[src/rtl/pong_frame_engine.sv]
// Pong game core: paddles, ball physics, score/serve FSM and a registered per-pixel
// overlay. Game state advances once per frame, on the rising edge of the VS level.
module pong_frame_engine #(
    parameter int H_RES       = 640,
    parameter int V_RES       = 480,
    parameter int PAD_W       = 10,
    parameter int PAD_H       = 40,
    parameter int PAD_L_X     = 20,
    parameter int PAD_R_X     = 610,
    parameter int PAD_MARGIN  = 10,
    parameter int PAD_SPEED   = 3,
    parameter int BALL_SIZE   = 8,
    parameter int BALL_SPEED  = 2,
    parameter int WIN_SCORE   = 9,
    parameter int SCORE_W     = 4,
    parameter int HOLD_FRAMES = 60
) (
    input  logic               iVGA_CLK,
    input  logic               iRST_n,
    input  logic               iVS,
    input  logic               iBLANK_n,
    input  logic [9:0]         iX,
    input  logic [9:0]         iY,
    input  logic [1:0]         iUP,
    input  logic [1:0]         iDN,
    input  logic               iSERVE,
    output logic               oOVL,
    output logic [7:0]         oR,
    output logic [7:0]         oG,
    output logic [7:0]         oB,
    output logic [SCORE_W-1:0] oSCORE_L,
    output logic [SCORE_W-1:0] oSCORE_R,
    output logic [1:0]         oSTATE,
    output logic               oFRAME_TICK
);

    typedef enum logic [1:0] {
        ST_IDLE  = 2'd0,
        ST_PLAY  = 2'd1,
        ST_POINT = 2'd2,
        ST_OVER  = 2'd3
    } state_t;

    typedef logic signed [10:0] coord_t;

    localparam int PAD_MIN = PAD_MARGIN;
    localparam int PAD_MAX = V_RES - PAD_MARGIN - PAD_H;
    localparam int PAD_Y0  = (V_RES - PAD_H) / 2;
    localparam int BALL_X0 = (H_RES - BALL_SIZE) / 2;
    localparam int BALL_Y0 = (V_RES - BALL_SIZE) / 2;
    localparam int L_FACE  = PAD_L_X + PAD_W;
    localparam int HOLD_W  = $clog2(HOLD_FRAMES + 1);
    localparam logic [SCORE_W-1:0] WIN = SCORE_W'(WIN_SCORE);

    logic               vs_q;
    logic               tick;
    state_t             state, state_nxt;
    logic [9:0]         pad_l_y, pad_r_y, pad_l_nxt, pad_r_nxt;
    coord_t             ball_x, ball_y, vx, vy;
    coord_t             ball_x_nxt, ball_y_nxt, vx_nxt, vy_nxt;
    logic [SCORE_W-1:0] score_l, score_r, score_l_nxt, score_r_nxt;
    logic [HOLD_W-1:0]  hold, hold_nxt;
    logic               ovl_nxt;
    logic [23:0]        rgb_nxt;

    // vs_q resets high so a VS level already high out of reset is not taken as a tick.
    assign tick        = iVS & ~vs_q;
    assign oFRAME_TICK = tick;
    assign oSTATE      = state;
    assign oSCORE_L    = score_l;
    assign oSCORE_R    = score_r;

    function automatic logic [9:0] pad_step(input logic [9:0] y, input logic up, input logic dn);
        int t;
        t = int'(y);
        if (up && !dn)
            t = t - PAD_SPEED;
        else if (dn && !up)
            t = t + PAD_SPEED;
        if (t < PAD_MIN)
            t = PAD_MIN;
        if (t > PAD_MAX)
            t = PAD_MAX;
        return 10'(t);
    endfunction

    function automatic logic [SCORE_W-1:0] sat_inc(input logic [SCORE_W-1:0] s);
        return (s >= WIN) ? s : s + SCORE_W'(1);
    endfunction

    always_comb begin
        int   bx, by, nx, ny, vxa, vya, pl, pr;
        logic hit_l, hit_r;
        // NOTE: every output of this block is defaulted first so no path can infer a latch.
        state_nxt   = state;
        pad_l_nxt   = pad_l_y;
        pad_r_nxt   = pad_r_y;
        ball_x_nxt  = ball_x;
        ball_y_nxt  = ball_y;
        vx_nxt      = vx;
        vy_nxt      = vy;
        score_l_nxt = score_l;
        score_r_nxt = score_r;
        hold_nxt    = hold;

        bx  = int'(ball_x);
        by  = int'(ball_y);
        vxa = vx[10] ? -int'(vx) : int'(vx);
        vya = vy[10] ? -int'(vy) : int'(vy);
        nx  = bx + int'(vx);
        ny  = by + int'(vy);
        pl  = int'(pad_l_y);
        pr  = int'(pad_r_y);
        hit_l = vx[10] && (nx <= L_FACE) && (bx >= L_FACE)
                && (by + BALL_SIZE > pl) && (by < pl + PAD_H);
        hit_r = !vx[10] && (nx + BALL_SIZE >= PAD_R_X) && (bx + BALL_SIZE <= PAD_R_X)
                && (by + BALL_SIZE > pr) && (by < pr + PAD_H);

        if (tick) begin
            pad_l_nxt = pad_step(pad_l_y, iUP[0], iDN[0]);
            pad_r_nxt = pad_step(pad_r_y, iUP[1], iDN[1]);
            case (state)
                ST_IDLE: if (iSERVE) state_nxt = ST_PLAY;
                ST_PLAY: begin
                    if (ny <= 0) begin
                        ball_y_nxt = '0;
                        vy_nxt     = coord_t'(vya);
                    end else if (ny >= V_RES - BALL_SIZE) begin
                        ball_y_nxt = coord_t'(V_RES - BALL_SIZE);
                        vy_nxt     = coord_t'(-vya);
                    end else begin
                        ball_y_nxt = coord_t'(ny);
                    end

                    if (hit_l) begin
                        ball_x_nxt = coord_t'(L_FACE);
                        vx_nxt     = coord_t'(vxa);
                    end else if (hit_r) begin
                        ball_x_nxt = coord_t'(PAD_R_X - BALL_SIZE);
                        vx_nxt     = coord_t'(-vxa);
                    end else if (nx <= 0 || nx >= H_RES - BALL_SIZE) begin
                        // Serve goes back toward the player who conceded.
                        if (nx <= 0) begin
                            score_r_nxt = sat_inc(score_r);
                            vx_nxt      = coord_t'(-vxa);
                        end else begin
                            score_l_nxt = sat_inc(score_l);
                            vx_nxt      = coord_t'(vxa);
                        end
                        ball_x_nxt = coord_t'(BALL_X0);
                        ball_y_nxt = coord_t'(BALL_Y0);
                        if (score_l_nxt == WIN || score_r_nxt == WIN) begin
                            state_nxt = ST_OVER;
                        end else begin
                            state_nxt = ST_POINT;
                            hold_nxt  = HOLD_W'(HOLD_FRAMES);
                        end
                    end else begin
                        ball_x_nxt = coord_t'(nx);
                    end
                end
                ST_POINT: begin
                    if (hold <= HOLD_W'(1)) begin
                        state_nxt = ST_PLAY;
                        hold_nxt  = '0;
                    end else begin
                        hold_nxt = hold - HOLD_W'(1);
                    end
                end
                ST_OVER: begin
                    if (iSERVE) begin
                        state_nxt   = ST_IDLE;
                        score_l_nxt = '0;
                        score_r_nxt = '0;
                        ball_x_nxt  = coord_t'(BALL_X0);
                        ball_y_nxt  = coord_t'(BALL_Y0);
                        vx_nxt      = coord_t'(BALL_SPEED);
                        vy_nxt      = coord_t'(BALL_SPEED);
                    end
                end
                default: state_nxt = ST_IDLE;
            endcase
        end
    end

    always_ff @(posedge iVGA_CLK or negedge iRST_n) begin
        if (!iRST_n) begin
            vs_q    <= 1'b1;
            state   <= ST_IDLE;
            pad_l_y <= 10'(PAD_Y0);
            pad_r_y <= 10'(PAD_Y0);
            ball_x  <= coord_t'(BALL_X0);
            ball_y  <= coord_t'(BALL_Y0);
            vx      <= coord_t'(BALL_SPEED);
            vy      <= coord_t'(BALL_SPEED);
            score_l <= '0;
            score_r <= '0;
            hold    <= '0;
        end else begin
            // NOTE: non-blocking updates so every register sees pre-edge values.
            vs_q    <= iVS;
            state   <= state_nxt;
            pad_l_y <= pad_l_nxt;
            pad_r_y <= pad_r_nxt;
            ball_x  <= ball_x_nxt;
            ball_y  <= ball_y_nxt;
            vx      <= vx_nxt;
            vy      <= vy_nxt;
            score_l <= score_l_nxt;
            score_r <= score_r_nxt;
            hold    <= hold_nxt;
        end
    end

    always_comb begin
        int   px, py, bx, by;
        logic hit_ball, hit_pad, hit_line;
        px = int'(iX);
        py = int'(iY);
        bx = int'(ball_x);
        by = int'(ball_y);
        hit_ball = (px >= bx) && (px < bx + BALL_SIZE) && (py >= by) && (py < by + BALL_SIZE);
        hit_pad  = ((px >= PAD_L_X) && (px < PAD_L_X + PAD_W)
                    && (py >= int'(pad_l_y)) && (py < int'(pad_l_y) + PAD_H))
                || ((px >= PAD_R_X) && (px < PAD_R_X + PAD_W)
                    && (py >= int'(pad_r_y)) && (py < int'(pad_r_y) + PAD_H));
        hit_line = ((px == H_RES / 2 - 1) || (px == H_RES / 2)) && !iY[3];
        ovl_nxt  = 1'b0;
        rgb_nxt  = 24'h000000;
        if (iBLANK_n) begin
            if (hit_ball) begin
                ovl_nxt = 1'b1;
                rgb_nxt = 24'hFFFFFF;
            end else if (hit_pad) begin
                ovl_nxt = 1'b1;
                rgb_nxt = 24'h00FF00;
            end else if (hit_line) begin
                ovl_nxt = 1'b1;
                rgb_nxt = 24'h808080;
            end
        end
    end

    always_ff @(posedge iVGA_CLK or negedge iRST_n) begin
        if (!iRST_n) begin
            oOVL <= 1'b0;
            oR   <= '0;
            oG   <= '0;
            oB   <= '0;
        end else begin
            oOVL <= ovl_nxt;
            oR   <= rgb_nxt[23:16];
            oG   <= rgb_nxt[15:8];
            oB   <= rgb_nxt[7:0];
        end
    end

endmodule

[config.mk]
export PLATFORM = asap7
export DESIGN_NAME = pong_frame_engine
export DESIGN_NICKNAME = d
export VERILOG_FILES = /design/src/rtl/pong_frame_engine.sv
export SDC_FILE = /design/constraint.sdc
export NUM_CORES = 1
export LEC_CHECK = 0
export BUFFER_PORTS_ARGS = -buffer_cell BUFx2_ASAP7_75t_R
export CAP_MARGIN = 0
export CORE_ASPECT_RATIO = 0.6
export CORE_UTILIZATION = 55
export CORNER = TC
export DETAILED_ROUTE_END_ITERATION = 12
export GPL_ROUTABILITY_DRIVEN = 0
export PLACE_DENSITY_LB_ADDON = 0.3
export SETUP_SLACK_MARGIN = 40.0
export SKIP_CTS_REPAIR_TIMING = 1
export SYNTH_ARGS = -nofsm -noshare
export SYNTH_HDL_FRONTEND = slang
export SYNTH_SLANG_ARGS = --single-unit
[constraint.sdc]
# times in ps, capacitances in fF
create_clock -name iVGA_CLK -period 1150 [get_ports iVGA_CLK]
set_input_delay 230 -clock iVGA_CLK [delete_from_list [all_inputs] [get_ports iVGA_CLK]]
set_output_delay 230 -clock iVGA_CLK [all_outputs]
set_load 1 [all_outputs]
======== Yosys cells after proc, flatten, opt, wreduce, memory -nomap -nowiden ========
Cells that the tools add are included.
storage, ports and cells
  register bits after elaboration ......... 106
  output and inout bits ................... 36
  bits of input ports ..................... 29
  word-level logic and storage cells ...... 203
operators by class
  magnitude comparators ................... 31
  multiplexer cells ....................... 80
  add/sub/neg operators ................... 18
  eq/ne operators ......................... 16
  bitwise gates (word level) .............. 2
  reductions and logical operators ........ 41
operator list
  kind                                                         count
  two-way mux 32 bit                                           8
  two-way mux 11 bit                                           21
  two-way mux 24 bit                                           4
  case mux 11 bit (2 select lines)                             4
  two-way mux 4 bit                                            21
  > comparator 32 x 10 -> 1 bit, second input constant         2
  less-than comparator 32 x 5 -> 1 bit, second input constant  2
  less-than comparator 11 x 12 -> 1 bit                        4
  negator 11 bit                                               4
  two-way mux 6 bit                                            5
  adder 11 x 11 -> 12 bit                                      2
  adder 11 x 5 -> 12 bit, second input constant                2
  > comparator 12 x 11 -> 1 bit                                2
  <= comparator 12 x 1 -> 1 bit, second input constant         2
  adder 10 x 2 -> 11 bit, second input constant                2
  adder 10 x 6 -> 11 bit, second input constant                2
  >= comparator 11 bit                                         2
  logical AND 1 bit                                            22
  less-than comparator 10 x 11 -> 1 bit                        2
  subtractor 10 x 2 -> 11 bit, second input constant           2
  == test 10 bit, second input constant                        2
  >= comparator 10 bit                                         2
  two-way mux 10 bit                                           2
  case mux 4 bit (2 select lines)                              2
  35 further kinds                                             65

======== Longest topological paths before layout ========
  depth in word-level cells ............... 18
  depth in mapped cells ................... 15
  gate-level depth less buffers ........... 11

======== Worst setup path after synthesis ========
No wires, ideal clock.
  path type ............................... in2reg
  start ................................... input iDN[1]
  end ..................................... register pad_r_y[3]
  arrival time ............................ 552.7 ps
  path buffers ............................ 0
  library setup time ...................... 27.6 ps
  required time ........................... 1,122.4 ps
  stages .................................. 11
  slack ................................... 569.6 ps
  path through ............................ INVx1 -> OA211x2 -> AND5x1 -> AND3x1 -> OA22x2 -> XNOR2x2 -> OR3x1 -> NAND2x1 -> NOR2x1 -> AO21x1 -> AOI22x1
between the ends
  cells in the longest elaborated chain, start to end .. 9
  elaborated cells on any way between the ends .. 11
  classes of those cells .................. order compare: 2; mux: 6; reduce/logical: 3
RTL lines
  item                                                            RTL line  RTL
  start, declared                                                 25        input logic [1:0] iDN,
  logical AND 1 bit / zero test 1 bit (equally long branches)     78, 76
  two-way mux 11 bit / logical AND 1 bit (equally long branches)  78, 76
  two-way mux 32 bit (*)                                          76        if (up && !dn)
  two-way mux 32 bit (*)                                          119       if (tick) begin
  less-than comparator 32 x 5 -> 1 bit                            80        if (t < PAD_MIN)
  two-way mux 32 bit (*)                                          80
  two-way mux 32 bit (*)                                          119
  > comparator 32 x 10 -> 1 bit                                   82        if (t > PAD_MAX)
  two-way mux 10 bit (*)                                          82
  end signal, assigned                                            191       pad_r_y <= 10'(PAD_Y0);
  end signal, assigned                                            204       pad_r_y <= pad_r_nxt;
  end, declared                                                   58        logic [9:0] pad_l_y, pad_r_y, pad_l_nxt, pad_r_nxt;
Every way passes the cells marked *; elsewhere a longest branch is shown, timed or not. The select of a mux whose other input is x is not followed.
A chain may end at the register's enable or synchronous reset.

======== Worst setup path after layout ========
  start ................................... input iVS
  end ..................................... output oFRAME_TICK
between the ends
  cells in the longest elaborated chain, start to end .. 1
RTL lines
  item             RTL line  RTL
  start, declared  20        input logic iVS,
  AND 1 bit        67        assign tick = iVS & ~vs_q;
  end, declared    34        output logic oFRAME_TICK
No other way between the ends.

==> summary.txt <==
Run status
  • Status: complete, no violations

Synthesis
  • Main synth FF type: DFFASRHQNx1
  • Largest cells by area after synthesis: DFFASRHQNx1 (22%), XNOR2x2 (5.1%), BUFx2 (5.1%)
  • Seq cells post-synth: 78
  • Mapped Avg Cell Area: 0.1215 um^2
  • Synth warn: 1
  • Sequential-to-total area share from yosys stat: 0.2199
  • Share of the synthesized area in the top cell type: 0.2199
  • Asr flop ratio synth: 1.000
  • Yosys top cell by area: DFFASRHQNx1
  • Post-synth cell types: 46
  • Netlist area before placement: 134.5 um^2
  • Cells after Synth: 1107

STA
  • Final clock skew: 5.458 ps
  • Final Cycle Share: 0.6132
  • Setup_tns: 0 ps
  • Min setup slack post-route: 444.9 ps
  • Slew Limit Headroom: 0.2972
  • Tightest Pin Transition: 224.9 ps
  • Final worst path period need: 705.1 ps
  • Peak Freq: 1.418 GHz
  • RSZ-0062 raised after global routing: false
  • Hold Vio Cnt, Final: 0
  • Final setup violation count: 0
  • Max Slew Vio Count: 0

Layout
  • Design Area, Final: 138.9 um^2
  • Commonest non-fill, non-tap cell in the layout: INVx1
  • Layout Utilization: 0.5806
  • Fin cells: 1249
  • Layout area overhead: 3.296%
  • Ant. Diodes: 0
  • Fill count: 1321
  • Commonest non-fill, non-tap cells in the layout: INVx1 (108), AO21x1 (78), DFFASRHQNx1 (78), TIEHIx1 (78), AND2x2 (72)
  • Share of cells above drive strength 1: 0.3618
  • Final net count: 1185

Detailed routing
  • M3 Wirelength: 1237 um
  • Drt first pass iters: 4
  • Vias: 10880
  • Wire per inst: 2.428 um
  • M4 Wirelength: 477 um
  • Antenna Nets Post-Route: 0
  • Starting DRT DRC Count: 326
  • Drt total wl: 3032 um
  • Vias per inst: 8.709
  • WL M2: 1268 um
  • # DRC: 0

Setup path
  • Crit. Startpoint: iVS
  • Crit-path max cell delay: 106 ps
  • CP Data Required Time: 920 ps
  • R2R cell count: 11
  • R2R setup slack: 494 ps
  • R2r endpoint: vx[3]$_DFFE_PN0P_
  • Critical path class: in -> out
  • Slowest cell on the critical path: INVx1
  • CP most frequent cell: BUFx2
  • Crit end category: primary output
  • Crit path to: oFRAME_TICK
  • Cells along the critical path: BUFx2 -> NAND2x1 -> INVx1 -> BUFx2
  • Worst-path maximum fanout: 17
  • RR Startpoint: ball_x[4]$_DFFE_PN1P_
  • Crit start category: input pin
  • WP data arrival: 475 ps

Power
  • Pwr dens: 6323 mW/mm^2
  • Max VDD drop: 2084 uV
  • Leak: 105.9 nW

Placed design
  • Dpl ws: 416.3 ps
  • Final HPWL from detailed placement: 2286 um
  • Port Buffers: 64
  • Placed Instance Area: 137.0 um^2
  • Dpl cells: 1233

Floorplan
  • Core area: 239.3 um^2
  • Die Span Y: 14.11 um
  • Total die area: 313.1 um^2
  • Chip width: 22.19 um
  • I/O Pins: 65
  • Starting Density: 0.5620
  • Std cell rows: 44

Global routing
  • First-pass GRT wire length: 4725 um
  • Largest net degree at the start of global routing: 61
  • Global-route usage over all layers: 0.1172
  • Gr ovfl total: 0
  • Number of global-route vias before repair: 9182

Clock network
  • CTS tree: done
  • Clock sink total: 78
  • # H-tree levels: 3
  • Clock root cell: BUFx4
  • Clock buffer depth: 2
  • Worst-path clk slew: 27 ps
  • Later-pin clock latency in the skew report: 68 ps
  • CTS Buf Count: 9

Worst hold path
  • Worst hold path class: reg -> reg

Run
  • Max Cap Violations: 0
-- power breakdown --
part / leakage, nW / total [mW] / internal (mW) / switching [mW]
logic: 90.0 / 0.620 / 0.315 / 0.304
registers: 13.8 / 0.205 / 0.118 / 0.0873
clock network: 2.05 / 0.0535 / 0.0212 / 0.0324
-- synthesized netlist by cell type, types with 3 or more instances --
master	count
NOR3x1	4
OAI22x1	9
OR4x1	21
BUFx2	94
BUFx4f	3
OR3x1	50
NOR2x1	31
AND2x2	72
AO221x1	15
AO21x1	78
DFFASRHQNx1	78
AND5x1	12
OR2x2	33
XOR2x2	19
BUFx3	3
AOI21x1	21
OR5x1	11
XNOR2x2	43
OA211x2	34
AO31x2	3
NAND3x1	13
NAND2x1	55
AOI211x1	5
AO22x1	13
OA21x2	55
AND3x1	47
OA31x2	9
AND4x1	22
AO211x2	6
AOI22x1	13
INVx1	108
BUFx6f	3
OAI21x1	34
AO32x1	19
MAJx2	35
OA22x2	20
-- metal layers --
metal	global-route usage	vias to the layer above	share of wire
M7	0	-	0
M6	0	0	0
M5	0.01799	0	0.016
M4	0.04484	62	0.16
M3	0.1945	875	0.41
M2	0.3197	5959	0.42
M1	-	3982	-
-- cells by family after synthesis --
kind of cell             Yosys count  share of synthesized area
XOR/XNOR                          64                    0.07654
flip-flops                        78                     0.2199
buffers and inverters            212                    0.09584
other                              1                  0.0003252
adder cells (fa/ha/maj)           35                    0.03415
AND/OR/NAND/NOR                  372                     0.2611
AO/OA/AOI/OAI                    345                     0.3122
-- flip-flops by register name, summed over array words and instances (netlist names) --
signal	count
hold	6
oB	2
pad_r_y	9
pad_l_y	9
oSTATE	2
vx	10
ball_y	9
oG	2
vs_q	1
oSCORE_L	4
ball_x	10
oSCORE_R	4
vy	10
-- final cells by class --
| class | count | area, um^2 | share of cell area |
|---|---|---|---|
| repair buffers | 65 | 4.768 | 0.03432 |
| clock buffers | 11 | 1.196 | 0.008606 |
| multi-input cells | 816 | 91.99 | 0.6622 |
| clock inverters | 5 | 0.6998 | 0.005038 |
| inverters | 108 | 4.724 | 0.03401 |
| tie cells | 78 | 3.412 | 0.02456 |
| flip-flops and latches | 78 | 29.57 | 0.2128 |
| well taps | 88 | 2.566 | 0.01847 |
-- per-stage QoR --
step,power (mW),hold WS (ps)
2_1_floorplan,0.7644,54.27
3_3_place_gp,0.8128,57.54
3_5_place_dp,0.8186,57.61
4_1_cts,0.8726,58.25
5_1_grt,0.9112,60.29
6_report,0.8784,59.39
-- worst min path at each step --
| stage | from | end | cells after the start |
|---|---|---|---|
| global route | hold[5]$_DFFE_PN0P_ | hold[5]$_DFFE_PN0P_ | 1 |
| finish | hold[5]$_DFFE_PN0P_ | hold[5]$_DFFE_PN0P_ | 1 |
| detailed placement | hold[5]$_DFFE_PN0P_ | hold[5]$_DFFE_PN0P_ | 1 |
| global placement | hold[5]$_DFFE_PN0P_ | hold[5]$_DFFE_PN0P_ | 1 |
| CTS | hold[5]$_DFFE_PN0P_ | hold[5]$_DFFE_PN0P_ | 1 |
| floorplan | hold[5]$_DFFE_PN0P_ | hold[5]$_DFFE_PN0P_ | 1 |
-- critical path, delay by kind of cell --
family | cells | cell delay (ps)
buffers and inverters | 3 | 172
AND/OR/NAND/NOR | 1 | 67
Note: power is estimated with default switching activity, not from simulation.
